This run uses the IHP SG13G2 PDK with a modified .lib file. The gates' delay, capacitance and power values were changed, so the results differ from those of the original IHP SG13G2. The other PDK files (.lef, .gds, wire RC) are unchanged.

$ cat config.mk
export PLATFORM = ihp-sg13g2
export DESIGN_NAME = writeback_unit_flat
export DESIGN_NICKNAME = d
export VERILOG_FILES = /design/src/rtl/sh1_pkg.sv /design/src/rtl/writeback_unit_if.sv /design/src/rtl/wb_scoreboard_chk.sv /design/src/rtl/writeback_unit_scoreboard.sv /design/src/rtl/writeback_unit.sv /design/src/flat_wrapper.sv
export SDC_FILE = /design/constraint.sdc
export NUM_CORES = 1
export LEC_CHECK = 0
export ABC_CLOCK_PERIOD_IN_PS = 2700
export BUFFER_PORTS_ARGS = -buffer_cell sg13g2_buf_4
export CORE_MARGIN = 35
export CORE_UTILIZATION = 55
export CTS_CLUSTER_SIZE = 7
export DETAILED_ROUTE_END_ITERATION = 8
export LIB_FILES = /design/modified/sg13g2_stdcell_typ_1p20V_25C.lib
export PLACE_DENSITY = 0.83
export SYNTH_ARGS = -nofsm -noshare
export SYNTH_HDL_FRONTEND = slang
export SYNTH_SLANG_ARGS = --single-unit
$ cat constraint.sdc
create_clock -name clk -period 2.7 [get_ports clk]
set_input_delay 0.405 -clock clk [delete_from_list [all_inputs] [get_ports clk]]
set_output_delay 0.405 -clock clk [all_outputs]
set_load 0.01 [all_outputs]
$ cat src/rtl/sh1_pkg.sv
// Shared types and sizes for the writeback stage: register file geometry,
// register address type and load size encoding.
package sh1_pkg;

   localparam int REG_WIDTH = 32;
   localparam int REG_COUNT = 16;

   typedef logic [3:0] reg_addr_t;

   typedef enum logic [1:0] {
      SZ_BYTE = 2'd0,
      SZ_WORD = 2'd1,
      SZ_LONG = 2'd2
   } ld_size_e;

endpackage

$ cat src/rtl/writeback_unit_if.sv
// Result sources feeding the writeback stage: ALU result handshake, load
// result handshake and the decoder's destination claim strobe.
// master = producers (execute/decoder), slave = writeback unit.
interface writeback_unit_if #(
   parameter int REG_WIDTH = sh1_pkg::REG_WIDTH
);

   logic                  alu_valid;
   logic                  alu_ready;
   sh1_pkg::reg_addr_t    alu_rd;
   logic [REG_WIDTH-1:0]  alu_data;

   logic                  ld_valid;
   logic                  ld_ready;
   sh1_pkg::reg_addr_t    ld_rd;
   logic [REG_WIDTH-1:0]  ld_data;
   logic [1:0]            ld_size;

   logic                  claim_valid;
   sh1_pkg::reg_addr_t    claim_rd;

   modport master (
      output alu_valid, alu_rd, alu_data,
      input  alu_ready,
      output ld_valid, ld_rd, ld_data, ld_size,
      input  ld_ready,
      output claim_valid, claim_rd
   );

   modport slave (
      input  alu_valid, alu_rd, alu_data,
      output alu_ready,
      input  ld_valid, ld_rd, ld_data, ld_size,
      output ld_ready,
      input  claim_valid, claim_rd
   );

endinterface

$ cat src/rtl/wb_scoreboard_chk.sv
// Illegal pending-counter events: a claim on a register that already has
// three outstanding writes, or a commit on a register with none outstanding.
module wb_scoreboard_chk #(
   parameter int REG_COUNT = sh1_pkg::REG_COUNT
) (
   input  logic                 clk,
   input  logic                 rst_n,
   input  logic [REG_COUNT-1:0] claim_ovf,
   input  logic [REG_COUNT-1:0] commit_unf
);

   a_claim_ovf : assert property (@(posedge clk) disable iff (!rst_n)
      claim_ovf == {REG_COUNT{1'b0}});

   a_commit_unf : assert property (@(posedge clk) disable iff (!rst_n)
      commit_unf == {REG_COUNT{1'b0}});

endmodule

$ cat src/rtl/writeback_unit_scoreboard.sv
// Per-register pending-write scoreboard. Each register keeps a 2-bit count of
// claimed-but-not-committed writes; busy_mask flags the nonzero counts.
// Overflow saturates at 3 and underflow floors at 0.
module wb_scoreboard #(
   parameter int REG_COUNT = sh1_pkg::REG_COUNT
) (
   input  logic                 clk,
   input  logic                 rst_n,
   input  logic                 claim_valid,
   input  sh1_pkg::reg_addr_t   claim_rd,
   input  logic                 commit_valid,
   input  sh1_pkg::reg_addr_t   commit_rd,
   output logic [REG_COUNT-1:0] busy_mask
);

   import sh1_pkg::*;

   logic [1:0]           cnt_r       [REG_COUNT];
   logic [1:0]           cnt_next_s  [REG_COUNT];
   logic [REG_COUNT-1:0] busy_r;
   logic [REG_COUNT-1:0] busy_next_s;
   logic [REG_COUNT-1:0] claim_hit_s;
   logic [REG_COUNT-1:0] commit_hit_s;
   logic [REG_COUNT-1:0] ovf_s;
   logic [REG_COUNT-1:0] unf_s;

   // Next pending count per register; a claim and commit together cancel out
   always_comb begin
      for (int i = 0; i < REG_COUNT; i++) begin
         claim_hit_s[i]  = claim_valid  && (claim_rd  == reg_addr_t'(i));
         commit_hit_s[i] = commit_valid && (commit_rd == reg_addr_t'(i));
         cnt_next_s[i]   = cnt_r[i];
         ovf_s[i]        = 1'b0;
         unf_s[i]        = 1'b0;
         if (claim_hit_s[i] && !commit_hit_s[i]) begin
            if (cnt_r[i] == 2'd3) begin
               ovf_s[i] = 1'b1;
            end else begin
               cnt_next_s[i] = cnt_r[i] + 2'd1;
            end
         end else if (commit_hit_s[i] && !claim_hit_s[i]) begin
            if (cnt_r[i] == 2'd0) begin
               unf_s[i] = 1'b1;
            end else begin
               cnt_next_s[i] = cnt_r[i] - 2'd1;
            end
         end else begin
            cnt_next_s[i] = cnt_r[i];
         end
         busy_next_s[i] = (cnt_next_s[i] != 2'd0);
      end
   end

   // Pending counters and registered busy mask
   always_ff @(posedge clk) begin
      if (!rst_n) begin
         for (int i = 0; i < REG_COUNT; i++) begin
            cnt_r[i] <= 2'd0;
         end
         busy_r <= {REG_COUNT{1'b0}};
      end else begin
         for (int i = 0; i < REG_COUNT; i++) begin
            cnt_r[i] <= cnt_next_s[i];
         end
         busy_r <= busy_next_s;
      end
   end

   assign busy_mask = busy_r;

   wb_scoreboard_chk #(.REG_COUNT(REG_COUNT)) u_chk (
      .clk        (clk),
      .rst_n      (rst_n),
      .claim_ovf  (ovf_s),
      .commit_unf (unf_s)
   );

endmodule

$ cat src/rtl/writeback_unit.sv
// Writeback stage: arbitrates between load and ALU results (load first, ALU
// promoted after STARVE_LIMIT lost cycles), sign-extends loads, registers the
// single register-bank write, and tracks pending destinations.
// Optional macro WB_FORWARD_EN adds fwd_valid/fwd_addr/fwd_data, a copy of
// the write port for same-cycle operand bypass.
module writeback_unit #(
   parameter int REG_WIDTH    = sh1_pkg::REG_WIDTH,
   parameter int REG_COUNT    = sh1_pkg::REG_COUNT,
   parameter int STARVE_LIMIT = 3
) (
   input  logic                 clk,
   input  logic                 rst_n,
   writeback_unit_if.slave      wb,
   output logic                 rb_we,
   output sh1_pkg::reg_addr_t   rb_waddr,
   output logic [REG_WIDTH-1:0] rb_wdata,
   output logic [REG_COUNT-1:0] busy_mask
`ifdef WB_FORWARD_EN
   ,
   output logic                 fwd_valid,
   output sh1_pkg::reg_addr_t   fwd_addr,
   output logic [REG_WIDTH-1:0] fwd_data
`endif
);

   import sh1_pkg::*;

   localparam int            SW         = (STARVE_LIMIT < 1) ? 1 : $clog2(STARVE_LIMIT + 1);
   localparam logic [SW-1:0] STARVE_MAX = SW'(STARVE_LIMIT);

   // Sign-extend a right-aligned load value according to its access size
   function automatic logic [REG_WIDTH-1:0] sext_load(
      input logic [REG_WIDTH-1:0] raw,
      input logic [1:0]           size
   );
      logic [REG_WIDTH-1:0] res;
      case (size)
         SZ_BYTE: res = {{(REG_WIDTH - 8){raw[7]}}, raw[7:0]};
         SZ_WORD: res = {{(REG_WIDTH - 16){raw[15]}}, raw[15:0]};
         default: res = raw;
      endcase
      return res;
   endfunction

   logic                 ld_sel_s;
   logic                 alu_sel_s;
   logic                 alu_starved_s;
   logic [SW-1:0]        starve_r;
   logic [SW-1:0]        starve_next_s;
   logic                 rb_we_r;
   reg_addr_t            rb_waddr_r;
   logic [REG_WIDTH-1:0] rb_wdata_r;
   logic                 we_next_s;
   reg_addr_t            waddr_next_s;
   logic [REG_WIDTH-1:0] wdata_next_s;

   // Pick at most one source: load wins unless the ALU has starved
   always_comb begin
      ld_sel_s      = 1'b0;
      alu_sel_s     = 1'b0;
      alu_starved_s = wb.alu_valid && (starve_r == STARVE_MAX);
      if (!rst_n) begin
         ld_sel_s  = 1'b0;
         alu_sel_s = 1'b0;
      end else if (wb.ld_valid && !alu_starved_s) begin
         ld_sel_s = 1'b1;
      end else if (wb.alu_valid) begin
         alu_sel_s = 1'b1;
      end else begin
         ld_sel_s  = 1'b0;
         alu_sel_s = 1'b0;
      end
   end

   assign wb.ld_ready  = ld_sel_s;
   assign wb.alu_ready = alu_sel_s;

   // Starvation count: grows while the ALU waits, clears once it stops waiting
   always_comb begin
      starve_next_s = {SW{1'b0}};
      if (wb.alu_valid && !alu_sel_s) begin
         if (starve_r == STARVE_MAX) begin
            starve_next_s = STARVE_MAX;
         end else begin
            starve_next_s = starve_r + {{(SW - 1){1'b0}}, 1'b1};
         end
      end else begin
         starve_next_s = {SW{1'b0}};
      end
   end

   // Next register-bank write from whichever source was accepted
   always_comb begin
      we_next_s    = 1'b0;
      waddr_next_s = rb_waddr_r;
      wdata_next_s = rb_wdata_r;
      if (ld_sel_s) begin
         we_next_s    = 1'b1;
         waddr_next_s = wb.ld_rd;
         wdata_next_s = sext_load(wb.ld_data, wb.ld_size);
      end else if (alu_sel_s) begin
         we_next_s    = 1'b1;
         waddr_next_s = wb.alu_rd;
         wdata_next_s = wb.alu_data;
      end else begin
         we_next_s = 1'b0;
      end
   end

   // Write port and starvation state; reset drops any in-flight write
   always_ff @(posedge clk) begin
      if (!rst_n) begin
         rb_we_r    <= 1'b0;
         rb_waddr_r <= 4'd0;
         rb_wdata_r <= {REG_WIDTH{1'b0}};
         starve_r   <= {SW{1'b0}};
      end else begin
         rb_we_r    <= we_next_s;
         rb_waddr_r <= waddr_next_s;
         rb_wdata_r <= wdata_next_s;
         starve_r   <= starve_next_s;
      end
   end

   assign rb_we    = rb_we_r;
   assign rb_waddr = rb_waddr_r;
   assign rb_wdata = rb_wdata_r;

`ifdef WB_FORWARD_EN
   assign fwd_valid = rb_we_r;
   assign fwd_addr  = rb_waddr_r;
   assign fwd_data  = rb_wdata_r;
`endif

   wb_scoreboard #(.REG_COUNT(REG_COUNT)) u_scoreboard (
      .clk          (clk),
      .rst_n        (rst_n),
      .claim_valid  (wb.claim_valid),
      .claim_rd     (wb.claim_rd),
      .commit_valid (rb_we_r),
      .commit_rd    (rb_waddr_r),
      .busy_mask    (busy_mask)
   );

endmodule

$ cat src/flat_wrapper.sv
// flat-port wrapper written by rule: the top's interface ports become plain ports
module writeback_unit_flat import sh1_pkg::*;
#(
   parameter int REG_WIDTH    = sh1_pkg::REG_WIDTH,
   parameter int REG_COUNT    = sh1_pkg::REG_COUNT,
   parameter int STARVE_LIMIT = 3
)
  (clk, rst_n, rb_we, rb_waddr, rb_wdata, busy_mask, wb_alu_valid, wb_alu_rd, wb_alu_data, wb_alu_ready, wb_ld_valid, wb_ld_rd, wb_ld_data, wb_ld_size, wb_ld_ready, wb_claim_valid, wb_claim_rd);
  writeback_unit_if #(.REG_WIDTH(REG_WIDTH)) wb_i ();
  input  logic clk;
  input  logic rst_n;
  output logic rb_we;
  output sh1_pkg::reg_addr_t rb_waddr;
  output logic [REG_WIDTH-1:0] rb_wdata;
  output logic [REG_COUNT-1:0] busy_mask;
  input wire logic [$bits(wb_i.alu_valid)-1:0] wb_alu_valid;
  input wire logic [$bits(wb_i.alu_rd)-1:0] wb_alu_rd;
  input wire logic [$bits(wb_i.alu_data)-1:0] wb_alu_data;
  output wire logic [$bits(wb_i.alu_ready)-1:0] wb_alu_ready;
  input wire logic [$bits(wb_i.ld_valid)-1:0] wb_ld_valid;
  input wire logic [$bits(wb_i.ld_rd)-1:0] wb_ld_rd;
  input wire logic [$bits(wb_i.ld_data)-1:0] wb_ld_data;
  input wire logic [$bits(wb_i.ld_size)-1:0] wb_ld_size;
  output wire logic [$bits(wb_i.ld_ready)-1:0] wb_ld_ready;
  input wire logic [$bits(wb_i.claim_valid)-1:0] wb_claim_valid;
  input wire logic [$bits(wb_i.claim_rd)-1:0] wb_claim_rd;
  assign wb_i.alu_valid = wb_alu_valid;
  assign wb_i.alu_rd = wb_alu_rd;
  assign wb_i.alu_data = wb_alu_data;
  assign wb_alu_ready = wb_i.alu_ready;
  assign wb_i.ld_valid = wb_ld_valid;
  assign wb_i.ld_rd = wb_ld_rd;
  assign wb_i.ld_data = wb_ld_data;
  assign wb_i.ld_size = wb_ld_size;
  assign wb_ld_ready = wb_i.ld_ready;
  assign wb_i.claim_valid = wb_claim_valid;
  assign wb_i.claim_rd = wb_claim_rd;
  writeback_unit #(.REG_WIDTH(REG_WIDTH), .REG_COUNT(REG_COUNT), .STARVE_LIMIT(STARVE_LIMIT)) u_core (.clk(clk), .rst_n(rst_n), .wb(wb_i), .rb_we(rb_we), .rb_waddr(rb_waddr), .rb_wdata(rb_wdata), .busy_mask(busy_mask));
endmodule
$ cat ihp-sg13g2_excerpts/config.mk
# From ihp-sg13g2/config.mk (excerpt)
# A value set with ?= is a default, which the design's own settings replace.
export DONT_USE_CELLS += \
sg13g2_lgcp_1 \
sg13g2_sighold \
sg13g2_slgcp_1 \
sg13g2_dfrbp_2
export IO_PLACER_V ?= Metal2
export IO_PLACER_H ?= Metal3
export CORE_MARGIN ?= 17.5
export PLACE_DENSITY ?= 0.65
export MIN_ROUTING_LAYER    ?= Metal2
export MAX_ROUTING_LAYER    ?= Metal5
$ cat ihp-sg13g2_excerpts/tech.lef
# From ihp-sg13g2/lef/sg13g2_tech.lef (excerpt)
LAYER Metal1
  TYPE ROUTING ;
  DIRECTION HORIZONTAL ;
  PITCH 0.42 ;
  WIDTH 0.16 ;
END Metal1
LAYER Metal2
  TYPE ROUTING ;
  DIRECTION VERTICAL ;
  PITCH 0.48 ;
  WIDTH 0.20 ;
END Metal2
LAYER Metal3
  TYPE ROUTING ;
  DIRECTION HORIZONTAL ;
  PITCH 0.42 ;
  WIDTH 0.20 ;
END Metal3
LAYER Metal4
  TYPE ROUTING ;
  DIRECTION VERTICAL ;
  PITCH 0.48 ;
  WIDTH 0.20 ;
END Metal4
LAYER Metal5
  TYPE ROUTING ;
  DIRECTION HORIZONTAL ;
  PITCH 0.42 ;
  WIDTH 0.20 ;
END Metal5
# From ihp-sg13g2/lef/sg13g2_stdcell.lef (excerpt)
SITE CoreSite
  CLASS CORE ;
  SIZE 0.48 BY 3.78 ;
END CoreSite
$ cat ihp-sg13g2_excerpts/setRC.tcl
# From ihp-sg13g2/setRC.tcl (excerpt)
# kohm/um and pF/um, for estimates until the routed wires are extracted.
set_layer_rc -layer Metal2 -resistance 2.53519E-03 -capacitance 1.69121E-04
set_layer_rc -layer Metal3 -resistance 1.54329E-03 -capacitance 1.82832E-04
set_layer_rc -layer Metal4 -resistance 6.31424E-04 -capacitance 1.66454E-04
set_layer_rc -layer Metal5 -resistance 6.84051E-04 -capacitance 8.57431E-05
set_wire_rc -signal -resistance 2.07259E-03 -capacitance 1.73072E-04
set_wire_rc -clock -resistance 2.48603E-03 -capacitance 1.44812E-04
$ cat ihp-sg13g2_excerpts/modified/cells.lib
/* modified .lib: these are not the original PDK's values */
/* An excerpt, not the whole library; the values are the modified ones that the flow read. Cells:
   for some kinds of gate, the type with the most instances after synthesis of the first run. It
   also covers part of the worst setup path after layout of the first run. Delay tables are given
   for some arcs of that path, cut to the rows and columns near its slews and loads. Further tables
   are examples, with their first few index points only. Other cells, attributes and tables are
   omitted. */
/* /design/modified/sg13g2_stdcell_typ_1p20V_25C.lib (modified) */
library (sg13g2_stdcell_typ_1p20V_25C) {
  delay_model : table_lookup;
  capacitive_load_unit (1,pf);
  leakage_power_unit : "1pW";
  time_unit : "1ns";
  voltage_unit : "1V";
  nom_voltage : 1.2;
  power_lut_template (POWER_7x7ds1) {
    variable_1 : input_transition_time;
    variable_2 : total_output_net_capacitance;
  }
  lu_table_template (TIMING_DELAY_7x7ds1) {
    variable_1 : input_net_transition;
    variable_2 : total_output_net_capacitance;
  }
  power_lut_template (passive_POWER_7x1ds1) {
    variable_1 : input_transition_time;
  }
  cell (sg13g2_a21oi_1) {
    area : 9.072;
    cell_leakage_power : 78.9891;
    pin (Y) {
      direction : "output";
      function : "!((A1*A2)+B1)";
      timing () {
        related_pin : "A1";
        timing_sense : negative_unate;
        timing_type : combinational;
        cell_rise (TIMING_DELAY_7x7ds1) {
          index_1 ("0.0186, 0.0966, 0.174");
          index_2 ("0.001, 0.0234");
          values ( \
            "0.0548849, 0.209083", \
            "0.0849979, 0.24706", \
            "0.101482, 0.278989" \
          );
        }
      }
    }
    pin (A1) {
      direction : "input";
      capacitance : 0.00265225;
    }
    pin (A2) {
      direction : "input";
      capacitance : 0.00268355;
    }
    pin (B1) {
      direction : "input";
      capacitance : 0.0025329;
    }
  }
  cell (sg13g2_and2_1) {
    area : 9.072;
    cell_leakage_power : 103.208;
    pin (X) {
      direction : "output";
      function : "(A*B)";
      timing () {
        related_pin : "A";
        timing_sense : positive_unate;
        timing_type : combinational;
        cell_rise (TIMING_DELAY_7x7ds1) {
          index_1 ("0.0186, 0.0966, 0.174");
          index_2 ("0.001, 0.0234");
          values ( \
            "0.08022, 0.163449", \
            "0.11917, 0.203576", \
            "0.144729, 0.230136" \
          );
        }
      }
    }
    pin (A) {
      direction : "input";
      capacitance : 0.00211032;
    }
    pin (B) {
      direction : "input";
      capacitance : 0.00210498;
    }
  }
  cell (sg13g2_buf_1) {
    area : 7.2576;
    cell_leakage_power : 67.2934;
    pin (X) {
      direction : "output";
      function : "A";
    }
    pin (A) {
      direction : "input";
      capacitance : 0.00230866;
    }
  }
  cell (sg13g2_buf_4) {
    area : 14.5152;
    pin (X) {
      direction : "output";
      function : "A";
      timing () {
        related_pin : "A";
        timing_sense : positive_unate;
        timing_type : combinational;
        cell_rise (TIMING_DELAY_7x7ds1) {
          index_1 ("0.0966, 0.174, 0.3294");
          index_2 ("0.001, 0.0936");
          values ( \
            "0.112562, 0.189354", \
            "0.142069, 0.221334", \
            "0.186016, 0.270647" \
          );
        }
      }
    }
    pin (A) {
      direction : "input";
      capacitance : 0.00377619;
    }
  }
  cell (sg13g2_dfrbpq_1) {
    area : 48.9888;
    cell_leakage_power : 347.151;
    pin (Q) {
      direction : "output";
      function : "IQ";
      timing () {
        related_pin : "CLK";
        timing_sense : non_unate;
        timing_type : rising_edge;
        cell_fall (TIMING_DELAY_7x7ds1) {
          index_1 ("0.0186, 0.0966");
          index_2 ("0.001, 0.0234, 0.039");
          values ( \
            "0.158914, 0.215392, 0.251043", \
            "0.197651, 0.254259, 0.290051" \
          );
        }
      }
    }
    pin (CLK) {
      direction : "input";
      capacitance : 0.00246502;
      internal_power () {
        rise_power (passive_POWER_7x1ds1) {
          index_1 ("0.0186, 0.0966, 0.174");
          values ( \
            "0.00972118, 0.00938124, 0.00940447" \
          );
        }
      }
    }
    pin (D) {
      direction : "input";
      capacitance : 0.00126346;
    }
    pin (RESET_B) {
      direction : "input";
      capacitance : 0.00452713;
    }
    ff (IQ,IQN) {
      clear : "RESET_B'";
      clocked_on : "CLK";
      next_state : "D";
    }
  }
  cell (sg13g2_inv_1) {
    area : 5.4432;
    cell_leakage_power : 43.4722;
    pin (Y) {
      direction : "output";
      function : "!(A)";
    }
    pin (A) {
      direction : "input";
      capacitance : 0.00223661;
    }
  }
  cell (sg13g2_inv_2) {
    area : 7.2576;
    pin (Y) {
      direction : "output";
      function : "!(A)";
      timing () {
        related_pin : "A";
        timing_sense : negative_unate;
        timing_type : combinational;
        cell_rise (TIMING_DELAY_7x7ds1) {
          index_1 ("0.174, 0.3294, 0.6408");
          index_2 ("0.001, 0.0468, 0.078");
          values ( \
            "0.0371939, 0.144095, 0.189436", \
            "0.0454269, 0.190878, 0.248", \
            "0.0546869, 0.258352, 0.335571" \
          );
        }
      }
    }
    pin (A) {
      direction : "input";
      capacitance : 0.00442641;
    }
  }
  cell (sg13g2_mux2_1) {
    area : 18.144;
    cell_leakage_power : 110.853;
    pin (X) {
      direction : "output";
      function : "(!S*A0)+(S*A1)";
      timing () {
        related_pin : "A0";
        timing_sense : positive_unate;
        timing_type : combinational;
        cell_rise (TIMING_DELAY_7x7ds1) {
          index_1 ("0.0186, 0.0966, 0.174");
          index_2 ("0.001, 0.0234");
          values ( \
            "0.0878716, 0.166418", \
            "0.127371, 0.206288", \
            "0.154251, 0.234161" \
          );
        }
      }
    }
    pin (A0) {
      direction : "input";
      capacitance : 0.00191858;
    }
    pin (A1) {
      direction : "input";
      capacitance : 0.00199038;
    }
    pin (S) {
      direction : "input";
      capacitance : 0.00348471;
    }
  }
  cell (sg13g2_nand2_1) {
    area : 7.2576;
    cell_leakage_power : 50.3723;
    pin (Y) {
      direction : "output";
      function : "!(A*B)";
    }
    pin (A) {
      direction : "input";
      capacitance : 0.00253962;
    }
    pin (B) {
      direction : "input";
      capacitance : 0.00262075;
    }
  }
  cell (sg13g2_nand3_1) {
    area : 9.072;
    pin (Y) {
      direction : "output";
      function : "!(A*B*C)";
      timing () {
        related_pin : "C";
        timing_sense : negative_unate;
        timing_type : combinational;
        cell_fall (TIMING_DELAY_7x7ds1) {
          index_1 ("0.0186, 0.0966, 0.174");
          index_2 ("0.0234, 0.039");
          values ( \
            "0.232941, 0.345386", \
            "0.270753, 0.383801", \
            "0.302721, 0.417259" \
          );
        }
      }
    }
    pin (A) {
      direction : "input";
      capacitance : 0.0025342;
    }
    pin (B) {
      direction : "input";
      capacitance : 0.00264835;
    }
    pin (C) {
      direction : "input";
      capacitance : 0.00262167;
    }
  }
  cell (sg13g2_nor2_1) {
    area : 7.2576;
    cell_leakage_power : 58.0465;
    pin (Y) {
      direction : "output";
      function : "!(A+B)";
      timing () {
        related_pin : "A";
        timing_sense : negative_unate;
        timing_type : combinational;
        cell_rise (TIMING_DELAY_7x7ds1) {
          index_1 ("0.0186, 0.0966");
          index_2 ("0.001, 0.0234");
          values ( \
            "0.0272661, 0.112396", \
            "0.0426469, 0.132626" \
          );
        }
      }
      internal_power () {
        related_pin : "B";
        rise_power (POWER_7x7ds1) {
          index_1 ("0.0186, 0.0966");
          index_2 ("0.001, 0.0234");
          values ( \
            "0.00148145, 0.00175854", \
            "0.00142613, 0.00159055" \
          );
        }
      }
    }
    pin (A) {
      direction : "input";
      capacitance : 0.00203726;
    }
    pin (B) {
      direction : "input";
      capacitance : 0.00195577;
    }
  }
  cell (sg13g2_o21ai_1) {
    area : 9.072;
    cell_leakage_power : 78.5168;
    pin (Y) {
      direction : "output";
      function : "!((A1+A2)*B1)";
      timing () {
        related_pin : "A1";
        timing_sense : negative_unate;
        timing_type : combinational;
        cell_rise (TIMING_DELAY_7x7ds1) {
          index_1 ("0.0186, 0.0966");
          index_2 ("0.001, 0.0234");
          values ( \
            "0.043447, 0.145358", \
            "0.0619764, 0.166421" \
          );
        }
      }
      internal_power () {
        related_pin : "B1";
        rise_power (POWER_7x7ds1) {
          index_1 ("0.0186, 0.0966");
          index_2 ("0.001, 0.0234, 0.039");
          values ( \
            "0.00113925, 0.00148473, 0.0014796", \
            "0.00103608, 0.00132595, 0.00135217" \
          );
        }
      }
    }
    pin (A1) {
      direction : "input";
      capacitance : 0.00236009;
    }
    pin (A2) {
      direction : "input";
      capacitance : 0.00233842;
    }
    pin (B1) {
      direction : "input";
      capacitance : 0.00224674;
    }
  }
  cell (sg13g2_or2_1) {
    area : 9.072;
    cell_leakage_power : 75.8307;
    pin (X) {
      direction : "output";
      function : "(A+B)";
      timing () {
        related_pin : "A";
        timing_sense : positive_unate;
        timing_type : combinational;
        cell_rise (TIMING_DELAY_7x7ds1) {
          index_1 ("0.0186, 0.0966, 0.174");
          index_2 ("0.001, 0.0234");
          values ( \
            "0.0411477, 0.0893089", \
            "0.0682772, 0.11682", \
            "0.0857728, 0.134951" \
          );
        }
      }
    }
    pin (A) {
      direction : "input";
      capacitance : 0.00195031;
    }
    pin (B) {
      direction : "input";
      capacitance : 0.00181472;
    }
  }
  cell (sg13g2_tiehi) {
    area : 7.2576;
    cell_leakage_power : 47.0335;
    pin (L_HI) {
      direction : "output";
      function : "1";
    }
  }
  cell (sg13g2_xnor2_1) {
    area : 14.5152;
    cell_leakage_power : 185.029;
    pin (Y) {
      direction : "output";
      function : "!(A^B)";
      timing () {
        related_pin : "A";
        timing_sense : non_unate;
        timing_type : combinational;
        cell_rise (TIMING_DELAY_7x7ds1) {
          index_1 ("0.0186, 0.0966");
          index_2 ("0.001, 0.0234, 0.039");
          values ( \
            "0.0456927, 0.156589, 0.232131", \
            "0.0688278, 0.18361, 0.259458" \
          );
        }
      }
    }
    pin (A) {
      direction : "input";
      capacitance : 0.00432878;
    }
    pin (B) {
      direction : "input";
      capacitance : 0.003918;
    }
  }
}
(results with the modified .lib)
# [Cells and area after synthesis of the first run, for the excerpt's cell types]
[synth_cells_by_type] lib_cell="dfrbpq_1" n=87 area_um2=4262.0
[synth_cells_by_type] lib_cell="nor2_1" n=74 area_um2=537.1
[synth_cells_by_type] lib_cell="o21ai_1" n=63 area_um2=571.5
[synth_cells_by_type] lib_cell="inv_1" n=38 area_um2=206.8
[synth_cells_by_type] lib_cell="nand2_1" n=37 area_um2=268.5
[synth_cells_by_type] lib_cell="a21oi_1" n=34 area_um2=308.4
[synth_cells_by_type] lib_cell="buf_1" n=19 area_um2=137.9
[synth_cells_by_type] lib_cell="nand3_1" n=18 area_um2=163.3
[synth_cells_by_type] lib_cell="or2_1" n=17 area_um2=154.2
[synth_cells_by_type] lib_cell="and2_1" n=12 area_um2=108.9
[synth_cells_by_type] lib_cell="mux2_1" n=11 area_um2=199.6
[synth_cells_by_type] lib_cell="buf_4" n=5 area_um2=72.6
[synth_cells_by_type] lib_cell="xnor2_1" n=2 area_um2=29.0
[synth_cells_by_type] lib_cell="inv_2" n=1 area_um2=7.3
[synth_cells_by_type] lib_cell="tiehi" n=1 area_um2=7.3
[synth_cells_by_type] lib_cell="types not in the excerpt (18)" n=146 area_um2=1772.0
[synth_cells_by_type] lib_cell="all cells" n=565 area_um2=8806.4

# [Slew, load and delay along the final worst setup path of the first run]
# Extracted parasitics: loads include the wires, and delays are computed at the effective capacitance, not at the whole load.
[layout_path_start] path_kind="register to output" launch_clock_arrival_ns=0.3270
[layout_path_arcs] lib_cell="dfrbpq_1" arc="CLK to Q" edges="rise to fall" input_wire_delay_ns=0.0000 in_slew_ns=0.0320 fanout=4 output_load_pF=0.0224 cell_delay_ns=0.2192
[layout_path_arcs] lib_cell="nand3_1" arc="A to Y" edges="fall to rise" input_wire_delay_ns=0.0004 in_slew_ns=0.0785 fanout=1 output_load_pF=0.0032 cell_delay_ns=0.0625
[layout_path_arcs] lib_cell="nand3_1" arc="C to Y" edges="rise to fall" input_wire_delay_ns=0.0000 in_slew_ns=0.0469 fanout=8 output_load_pF=0.0309 cell_delay_ns=0.3006
[layout_path_arcs] lib_cell="inv_2" arc="A to Y" edges="fall to rise" input_wire_delay_ns=0.0001 in_slew_ns=0.3247 fanout=6 output_load_pF=0.0266 cell_delay_ns=0.1256
[layout_path_arcs] lib_cell="buf_4" arc="A to X" edges="rise to rise" input_wire_delay_ns=0.0004 in_slew_ns=0.1076 fanout=1 output_load_pF=0.0138 cell_delay_ns=0.1273
[layout_capture] arrival_ns=1.1634 t_required_ns=2.2950 setup_slack_ns=1.1316

(results with the modified .lib)
==> impl_results.md, run 1 <==
- Hold Path Depth: 3
- Placer congestion estimate: approximately 0.6
- Sum of negative setup slack: 0 ps
- Post-cts resize count: 0
- Hold path start: wb_ld_rd[2]
- Vias per cell: 5.706
- Vias post-DR: 4605
- Delay-heaviest family, CP: simple AND/OR/NAND/NOR gates
- PortBufs: between 100 and 150
- Most frequent cell after synthesis: dfrbpq_1
- Fin crit share: about three fifths
- Main flop type after synthesis: dfrbpq_1
- Crit path cell chain: nand3_1, nand3_1, inv_2, buf_4
- Slew Limit Fails: 0
- Failing checks: max-fanout violations
- Post-DR wirelength/cell: approximately 27 µm
- Critical path fanouts, max: 8
- Crit-path slowest cell: nand3_1
- H-tree depth: 4
- Total of max-cap violations: 0
- Setup bufs post-CTS: 0
- Required time of the critical path: between 2000 and 2500 ps
- Drt first pass iters: 4
- Most frequent cells after synthesis: dfrbpq_1 (87), nor2_1 (74), o21ai_1 (63)
- Tap cells: 0
- Final std cells w/o fill: 807
- Nets@finish: 883
- Sequential-to-total area share from yosys stat: approximately half
- DR DRC count: 0
- Die Width: 196.5 µm
- Cell count after synthesis: ~570
- Buf/Inv on CP: 2
- Worst hold margin: 217.6 ps
- Post-Route Skew: ~4.8 ps
- Max-fanout violation count: 1
- Largest net degree at the start of global routing: 17
- Setup violations, final: 0
- Fmax: 637.6 MHz
- Critical path arrival: 1160 ps
- Initial antenna violation count: 0
- Core Area: between 15000 and 20000 µm²
- Reg2reg start: u_core.starve_r[0]
- PwrDens: roughly 240 nW/µm²
- Max clock buf depth: 2
- Share of cells above drive strength 1: 22.68%
- Mean area per synthesized cell: roughly 16 µm²
- Starting Density: 57.68%
- Status: finished, violations left
- RR Endpoint: u_core.rb_wdata[29]
- Syn-to-layout area delta: 32.96%
- WL Metal2: ~12000 µm
- Number of cell rows: 32
- Routed WL: between 20000 and 25000 µm
- Crit path time final: 1568 ps
- Unique masters post-synth: 33
- CTS hold repair buffers: 0
- CP max stage delay: 300 ps
- CP most frequent cell: nand3_1
- Clk slew on worst S/H paths: roughly 30 ps
- Slew @ Worst Pin: about 350 ps
- GRT Resource Usage Total: 7.578%
- Overall Power: 2791 µW
- Initial detailed-routing violation count: around 330
- Crit end category: primary output
- Worst slew margin: between 80 and 90%
- Synth area leader: dfrbpq_1
- Dominant cells by area after synthesis: dfrbpq_1 (48%), o21ai_1 (6.5%), nor2_1 (6.1%)
- R2r worst-path depth: 5
- Setup crit start kind: flip-flop
- First-pass GRT wire length: 33360 µm
- Final hold vios: 0
- CTS root buf: buf_4
- Post-synthesis register bit count: between 80 and 90
- Metal3 wire len: around 9400 µm
- Final HPWL DP: approximately 19000 µm
- Yosys top cell area share: between 40% and 50%
- Pleak: about 0.23 µW
- CTS tree: done
- RSZ-0062 raised after global routing: no
- Vias in the first global route: approximately 4.7k
- Clk Latency, worst-skew pair: approximately 330 ps
- Post-DRT Antenna Nets: 0
- Clock Sinks: just under 90
- Synthesized area: between 8000 and 9000 µm²
- Crit path kind: flip-flop to primary output
- CTS Buf Count: 17
- Grt total ovfl: 0
- Overall die height: 196.5 µm
- VDD IR max: 3.337 mV
- WHS Endpoint: u_core.rb_waddr[2]
- DP Cell Count: slightly below 800
- Metal4 wire len: 864 µm
- R2r setup slk: about 1400 ps
- Die ar.: ~39000 µm²
- Yosys warnings: 1
- # diodes: 0
- I/O pin count: between 100 and 150
- Min-Delay Path Class: input port to flip-flop
## state kept, by name (all words and copies together), names as in the netlist
register and flops:
u_core.rb_we 1, u_core.u_scoreboard.busy_mask 16, u_core.rb_wdata 32, u_core.u_scoreboard.cnt_r 32, u_core.starve_r 2, u_core.rb_waddr 4
## metal layers
layer / share of wire, % / GRT usage (%) / vias up
Metal3: 42 / 11.67 / 128
Metal4: 3.9 / 0.1438 / 0
Metal1: - / - / 2419
Metal2: 54 / 19.27 / 2058
Metal5: 0 / 0 / -
## layout by cell type, fill, tap and decap left out, types with 27 or more instances in the layout
master and instances:
inv_1 38, buf_4 138, buf_1 30, tiehi 87, a221oi_1 31, nor2_1 74
nand2_1 37, nand2b_1 27, a21oi_1 34, dfrbpq_1 87, o21ai_1 63
## cell type report
cell class | instances | area [µm²]
clock buffer | 26 | 473.6
fill | 659 | 3560
inverter | 39 | 214.1
multi-input combinational | 401 | 3923
sequential | 87 | 4262
tie | 87 | 631.4
timing repair buffer | 167 | 2206
## kinds of logic (layout without fill, tap and decap cells)
kind of cell / Yosys count / in the layout / share of synthesized area [%]
AOI/OAI and AO/OA: 161 / 161 / 19.57
buffers and inverters: 76 / 232 / 6.984
xor gates and xnor gates: 2 / 2 / 0.3297
other: 1 / 87 / 0.08241
and+or+nand+nor: 227 / 227 / 22.38
muxes: 11 / 11 / 2.266
DFF: 87 / 87 / 48.40
## tightest hold or removal path, stage by stage
cell and delay, ps:
buf_4 60, nor2_1 30, nor3_1 20
## metrics by stage
stage          area, µm²  setup WS, ps  utilization (%)
6_report           11710          1132            76.69
5_1_grt            11710          1034            76.69
4_1_cts            11710          1126            76.69
3_5_place_dp       11240          1170            73.59
3_3_place_gp       11240          1237            73.59
2_1_floorplan       9431          1452                -
## worst max path at each step
stage                       start                  end  slack, ps  cells past startpoint
6_report       u_core.starve_r[0]          wb_ld_ready       1130                      4
5_1_grt        u_core.starve_r[1]          wb_ld_ready       1030                      4
2_1_floorplan        wb_alu_valid          wb_ld_ready       1450                      6
4_1_cts        u_core.starve_r[0]          wb_ld_ready       1130                      4
3_5_place_dp                rst_n  u_core.rb_wdata[29]       1170                      6
3_3_place_gp         wb_alu_valid          wb_ld_ready       1240                      5
## power by group
group | switching [µW] | total (µW) | internal, µW
registers | 28.1 | 1620 | 1590
clock network | 309 | 864 | 555
logic | 141 | 305 | 164
Power figures use the tool's default switching activity.
==> run 2: changes to the inputs <==
--- a/config.mk
+++ b/config.mk
@@ -5,14 +5,14 @@
 export SDC_FILE = /design/constraint.sdc
 export NUM_CORES = 1
 export LEC_CHECK = 0
-export ABC_CLOCK_PERIOD_IN_PS = 2700
+export ABC_CLOCK_PERIOD_IN_PS = 1350
 export BUFFER_PORTS_ARGS = -buffer_cell sg13g2_buf_4
 export CORE_MARGIN = 35
-export CORE_UTILIZATION = 55
+export CORE_UTILIZATION = 49
 export CTS_CLUSTER_SIZE = 7
 export DETAILED_ROUTE_END_ITERATION = 8
 export LIB_FILES = /design/modified/sg13g2_stdcell_typ_1p20V_25C.lib
-export PLACE_DENSITY = 0.83
+export PLACE_DENSITY = 0.78
 export SYNTH_ARGS = -nofsm -noshare
 export SYNTH_HDL_FRONTEND = slang
 export SYNTH_SLANG_ARGS = --single-unit
==> constraint.sdc (replaced) <==
create_clock -name clk -period 1.35 [get_ports clk]
set_input_delay 0.2025 -clock clk [delete_from_list [all_inputs] [get_ports clk]]
set_output_delay 0.2025 -clock clk [all_outputs]
set_load 0.01 [all_outputs]
(results with the modified .lib)
==> impl_results.md, run 2 (same netlist as run 1, synthesis figures left out) <==
- Status: finished, violations left
- Failing checks: max-fanout violations
- Required time of the critical path: 1150 ps (-1150 ps)
- PnR worst setup slack: 91.63 ps (-1040 ps)
- DR DRC count: 0 (unchanged)
- Placer congestion estimate: 0.5984 (+2.1%)
- Fmax: around 790 MHz
- CTS Buf Count: 17 (unchanged)
- Syn-to-layout area delta: 34.59%
- Overall die height: 204.1 µm (+3.8%)
- Final hold vios: 0 (unchanged)
- Reg2reg start: u_core.rb_waddr[2]
- Max clock buf depth: 2 (unchanged)
- First-pass GRT wire length: 33210 µm (-0.45%)
- Area after DPL: 11320 µm² (+0.71%)
- Hold Path Depth: 3 (unchanged)
- Final std cells w/o fill: 822 (+1.9%)
- Total of max-cap violations: 0 (unchanged)
- Nets@finish: 898 (+1.7%)
- R2r worst-path depth: 5 (unchanged)
- Grt total ovfl: 0 (unchanged)
- Post-Route Skew: 10.20 ps (+5.378 ps)
- Clk slew on worst S/H paths: 30 ps (about the same)
- Overall Power: 5611 µW (+100%)
- Largest net degree at the start of global routing: 17 (unchanged)
- # diodes: 0 (unchanged)
- Starting Density: 51.17% (-6.5 points)
- RR Endpoint: u_core.u_scoreboard.cnt_r[1][8]
- CTS tree: done
- H-tree depth: 4 (unchanged)
- Vias post-DR: 4655 (+1.1%)
- Die Width: 204.1 µm (+3.8%)
- Slew @ Worst Pin: 277.9 ps (-76.12 ps)
- Post-DRT Antenna Nets: 0 (unchanged)
- Worst slew margin: 88.92% (+3.0 points)
- Die ar.: 41640 µm² (+7.8%)
- Initial antenna violation count: 0 (unchanged)
- Initial detailed-routing violation count: 324 (-1.2%)
- Post-DR wirelength/cell: 26.73 µm (-2.8%)
- Crit path time final: 1258 ps
- I/O pin count: 138 (unchanged)
- Drt first pass iters: 4 (unchanged)
- RSZ-0062 raised after global routing: no
- Max-fanout violation count: 1 (unchanged)
- WHS Endpoint: u_core.rb_wdata[26]
- R2r setup slk: 220 ps (-1180 ps)
- Number of cell rows: 34 (+6.3%)
- Crit path kind: flip-flop to primary output
- Final HPWL DP: 18510 µm (-1.6%)
- Critical path fanouts, max: 7 (-1)
- CTS root buf: buf_4
- Worst slack, placed: 198.4 ps (-972.0 ps)
- Hold path start: wb_ld_data[26]
- PwrDens: 473.4 nW/µm² (+99%)
- Commonest non-fill, non-tap cell in the layout: buf_4
- Critical path arrival: 1060 ps (-100 ps)
- Clk Latency, worst-skew pair: 340 ps (about the same)
- Sum of negative setup slack: 0 ps (unchanged)
- Vias in the first global route: 4762 (+0.29%)
- Core Area: 17210 µm² (+13%)
- Final instance area: 11850 µm² (+1.2%)
- Crit end category: primary output
- VDD IR max: 10.16 mV (+200%)
- Pleak: 0.3155 µW (+40%)
- DP Cell Count: 792 (+1.4%)
- Clock Sinks: 87 (unchanged)
- Routed WL: 21970 µm (-1.0%)
- Tap cells: 0 (unchanged)
- Min-Delay Path Class: input port to flip-flop
- Setup violations, final: 0 (unchanged)
- Most frequent cells in the layout: buf_4 (138), dfrbpq_1 (87), tiehi (87), nor2_1 (74), o21ai_1 (63)
- Slew Limit Fails: 0 (unchanged)
- Fin crit share: around 93%
- Setup crit start kind: flip-flop
- PortBufs: 137 (unchanged)
- Share of cells above drive strength 1: 22.51% (-0.17 points)
- GRT Resource Usage Total: 7.049% (-0.53 points)
- Vias per cell: 5.663 (-0.76%)
- CP startpoint: u_core.starve_r[0]
-- run 2: report_power, final --
part           switching, µW  internal [µW]  total, µW
clock                    637           1110       1750
combinational            286            338        624
sequential              53.0           3190       3240
-- run 2: timing repair --
action | in CTS | in global routing
resized for setup | 2 | 0
pin swaps | 0 | 1
endpoints found under the hold margin | 2 | 1
endpoints found under the setup margin | 1 | 1
hold buffers | 2 | 1
setup buffers | 0 | 1
-- run 2: metrics by stage --
stage,util [%],hold WS (ps)
finish,68.87,22.90
global route,68.87,3.441
CTS,68.73,0.07630
detailed placement,65.75,275.7
global placement,65.75,264.9
floorplan,-,245.5
-- run 2: worst max-delay path by stage --
stage	slack, ps	depth (start not counted)	end
final	90	4	wb_ld_ready
after global routing	5	4	wb_ld_ready
after CTS	40	4	wb_alu_ready
after detailed placement	200	6	u_core.rb_wdata[19]
after global placement	220	6	u_core.rb_wdata[11]
after floorplan	370	8	u_core.u_scoreboard.cnt_r[1][10]
-- run 2: per-layer routing --
metal | share of wire (%) | GRT usage [%] | wire [µm]
Metal5 | 0.15 | 0 | 33
Metal4 | 2.6 | 0 | 580
Metal3 | 44 | 11.21 | 9667
Metal2 | 53 | 17.63 | 11690
-- run 2: critical path: stages, from the launching register on --
cell and delay (ps):
dfrbpq_1 210, nand3_1 60, nand3_1 220, inv_2 110
buf_4 120
-- run 2: cell type report --
class / instances / area (µm²)
Fill cell: 817 / 5358
Clock buffer: 26 / 473.6
Timing Repair Buffer: 182 / 2344
Tie cell: 87 / 631.4
Sequential cell: 87 / 4262
Inverter: 39 / 214.1
Multi-Input combinational cell: 401 / 3928
==> run 3: changes to the inputs <==
--- a/config.mk
+++ b/config.mk
@@ -5,14 +5,15 @@
 export SDC_FILE = /design/constraint.sdc
 export NUM_CORES = 1
 export LEC_CHECK = 0
-export ABC_CLOCK_PERIOD_IN_PS = 1350
+export ABC_CLOCK_PERIOD_IN_PS = 1400
 export BUFFER_PORTS_ARGS = -buffer_cell sg13g2_buf_4
 export CORE_MARGIN = 35
-export CORE_UTILIZATION = 49
+export CORE_UTILIZATION = 54
 export CTS_CLUSTER_SIZE = 7
 export DETAILED_ROUTE_END_ITERATION = 8
+export HOLD_SLACK_MARGIN = 0.05
 export LIB_FILES = /design/modified/sg13g2_stdcell_typ_1p20V_25C.lib
-export PLACE_DENSITY = 0.78
+export PLACE_DENSITY = 0.82
 export SYNTH_ARGS = -nofsm -noshare
 export SYNTH_HDL_FRONTEND = slang
 export SYNTH_SLANG_ARGS = --single-unit
==> constraint.sdc (replaced) <==
create_clock -name clk -period 1.4 [get_ports clk]
set_input_delay 0.21 -clock clk [delete_from_list [all_inputs] [get_ports clk]]
set_output_delay 0.21 -clock clk [all_outputs]
set_load 0.01 [all_outputs]
(results with the modified .lib)
==> impl_results.md, run 3 (same netlist as run 1, synthesis figures left out) <==
- Status: finished, violations left
- Failing checks: max-fanout violations
- Worst slew margin: 87.66% (-1.3 points)
- Post-DRT Antenna Nets: 0 (unchanged)
- R2r worst-path depth: 6 (+1)
- Pleak: 0.2390 µW (-24%)
- Worst setup endpoint: u_core.rb_waddr[3]
- I/O pin count: 138 (unchanged)
- GRT Resource Usage Total: 7.743% (+0.69 points)
- Crit end category: flip-flop
- Required time of the critical path: 1610 ps (+460 ps)
- DP Cell Count: 785 (-0.88%)
- Final HPWL DP: 18510 µm (about the same)
- Final std cells w/o fill: 845 (+2.8%)
- Crit-path slowest cell: dlygate4sd3_1
- Fmax: between 700 and 800 MHz
- Levels on crit path: 6 (+2)
- Crit path cell chain: nand3_1, nand3_1, inv_2, buf_4, a221oi_1, dlygate4sd3_1
- Delay-heaviest family, CP: buffers and inverters
- WL Metal2: 12520 µm (+7.1%)
- Initial antenna violation count: 0 (unchanged)
- Flop pwr share: 57.0% (-0.7 points)
- Crit path time final: between 1000 and 1500 ps
- Critical path arrival: 1600 ps (+540 ps)
- Worst hold margin: 65.29 ps (+42.39 ps)
- CP max stage delay: 420 ps (+200 ps)
- PortBufs: 137 (unchanged)
- Die Width: 197.7 µm (-3.1%)
- Slew Limit Fails: 0 (unchanged)
- Comb power frac: 12.1% (+1.0 points)
- Final hold vios: 0 (unchanged)
- Metal4 wire len: 986 µm (+70%)
- Grt total ovfl: 0 (unchanged)
- Clk Latency, worst-skew pair: 340 ps (about the same)
- Core Area: 15870 µm² (-7.8%)
- Power share of the clock group: 30.8% (-0.4 points)
- Buf/Inv on CP: 3 (+1)
- Drt first pass iters: 5 (+1)
- Total of max-cap violations: 0 (unchanged)
- H-tree depth: 4 (unchanged)
- Number of cell rows: 33 (-2.9%)
- Critical path fanouts, max: 7 (unchanged)
- CP most frequent cell: nand3_1
- Starting Density: 55.51% (+4.3 points)
- Setup violations, final: 0 (unchanged)
- PwrDens: 446.5 nW/µm² (-5.7%)
- Placer congestion estimate: 0.5929 (-0.92%)
- Vias per cell: 5.773 (+1.9%)
- Max-fanout violation count: 1 (unchanged)
- Clock Sinks: 87 (unchanged)
- CP startpoint: u_core.starve_r[0]
- CTS tree: done
- Fin crit share: a little over nine tenths
- Max clock buf depth: 2 (unchanged)
- Tap cells: 0 (unchanged)
- Most frequent cells in the layout: buf_4 (139), dfrbpq_1 (87), tiehi (87), nor2_1 (74), o21ai_1 (63)
- Share of cells above drive strength 1: 22.13% (-0.38 points)
- Min-Delay Path Class: input port to flip-flop
- Metal3 wire len: 9883 µm (+2.2%)
- CTS Buf Count: 17 (unchanged)
- First-pass GRT wire length: 33980 µm (+2.3%)
- R2r setup slk: 20 ps (-200 ps)
- RR Endpoint: u_core.rb_waddr[3]
- VDD IR max: 7.867 mV (-23%)
- Crit path kind: flip-flop to flip-flop
- PnR worst setup slack: 16.09 ps (-75.54 ps)
- Setup crit start kind: flip-flop
- Int Pwr: 4517 µW (-2.6%)
- Nets@finish: 921 (+2.6%)
- Switch Pwr: 961.8 µW (-1.4%)
- Initial detailed-routing violation count: 350 (+8.0%)
- Post-Route Skew: 5.148 ps (-5.055 ps)
- Commonest non-fill, non-tap cell in the layout: buf_4
- Vias post-DR: 4878 (+4.8%)
- Overall die height: 197.7 µm (-3.1%)
- # diodes: 0 (unchanged)
- DR DRC count: 0 (unchanged)
- Worst slack, placed: 195.7 ps (-2.781 ps)
- Reg2reg start: u_core.starve_r[0]
- Die ar.: 39090 µm² (-6.1%)
- Net Sw Frac: 17.55% (+0.17 points)
- CTS root buf: buf_4
- Slew @ Worst Pin: 309.5 ps (+31.57 ps)
- Clk slew on worst S/H paths: 40 ps (about the same)
- Largest net degree at the start of global routing: 17 (unchanged)
- Routed WL: 23390 µm (+6.5%)
- Post-DR wirelength/cell: 27.68 µm (+3.6%)
- Syn-to-layout area delta: 39.33%
- Vias in the first global route: 4716 (-0.97%)
run 3: cell count changes in the layout (fill, tap and decap cells not counted):
cell,change
buf_4,+1
dlygate4sd3_1,+27
buf_1,-7
buf_2,+2
a21oi_1,+1
a21oi_2,-1
run 3: worst min path at each step:
stage,start,endpoint,depth (start not counted)
2_1_floorplan,u_core.starve_r[0],u_core.starve_r[0],1
3_3_place_gp,u_core.starve_r[0],u_core.starve_r[0],1
4_1_cts,wb_alu_data[22],u_core.rb_wdata[22],3
3_5_place_dp,u_core.starve_r[0],u_core.starve_r[0],1
6_report,wb_alu_data[23],u_core.rb_wdata[23],3
5_1_grt,wb_ld_data[17],u_core.rb_wdata[17],3
run 3: cell type report:
cell class | count | area, µm²
Clock buffer | 26 | 473.6
Fill cell | 638 | 3596
Inverter | 39 | 214.1
Multi-Input combinational cell | 401 | 3923
Sequential cell | 87 | 4262
Tie cell | 87 | 631.4
Timing Repair Buffer | 205 | 2767
run 3: worst min-delay path: cells and delay by family:
kind            cells  cell delay [ps]
compound gates      1               70
buf+inv             2               90
run 3: stage by stage:
step / util (%) / TNS (ps) / total power (µW) / area (µm²)
2_1_floorplan: - / 0 / 3402 / 9431
3_3_place_gp: 71.02 / 0 / 3723 / 11270
3_5_place_dp: 71.02 / 0 / 3742 / 11270
4_1_cts: 76.63 / 0 / 5484 / 12160
5_1_grt: 77.34 / -34.29 / 5663 / 12270
6_report: 77.34 / 0 / 5479 / 12270
run 3: power groups by stage:
stage	clock network, µW	logic, µW	registers, µW
global route	1810	724	3130
finish	1690	666	3130
CTS	1720	641	3120
global placement	0	573	3150
detailed placement	0	587	3160
floorplan	0	247	3150
run 3: repair_timing:
action | CTS | global route
gates resized for setup | 0 | 3
pin swaps | 1 | 0
hold endpoints to repair | 22 | 5
cloned | 0 | 0
hold buffers | 25 | 6
setup buffers | 1 | 3
setup endpoints to repair | 1 | 4
run 3: per-layer routing:
| metal | global-route usage, % | up-vias | share of wire [%] |
|---|---|---|---|
| Metal5 | 0 | - | 0 |
| Metal4 | 0.08917 | 0 | 4.2 |
| Metal3 | 11.43 | 161 | 42 |
| Metal2 | 20.42 | 2228 | 54 |
| Metal1 | - | 2489 | - |
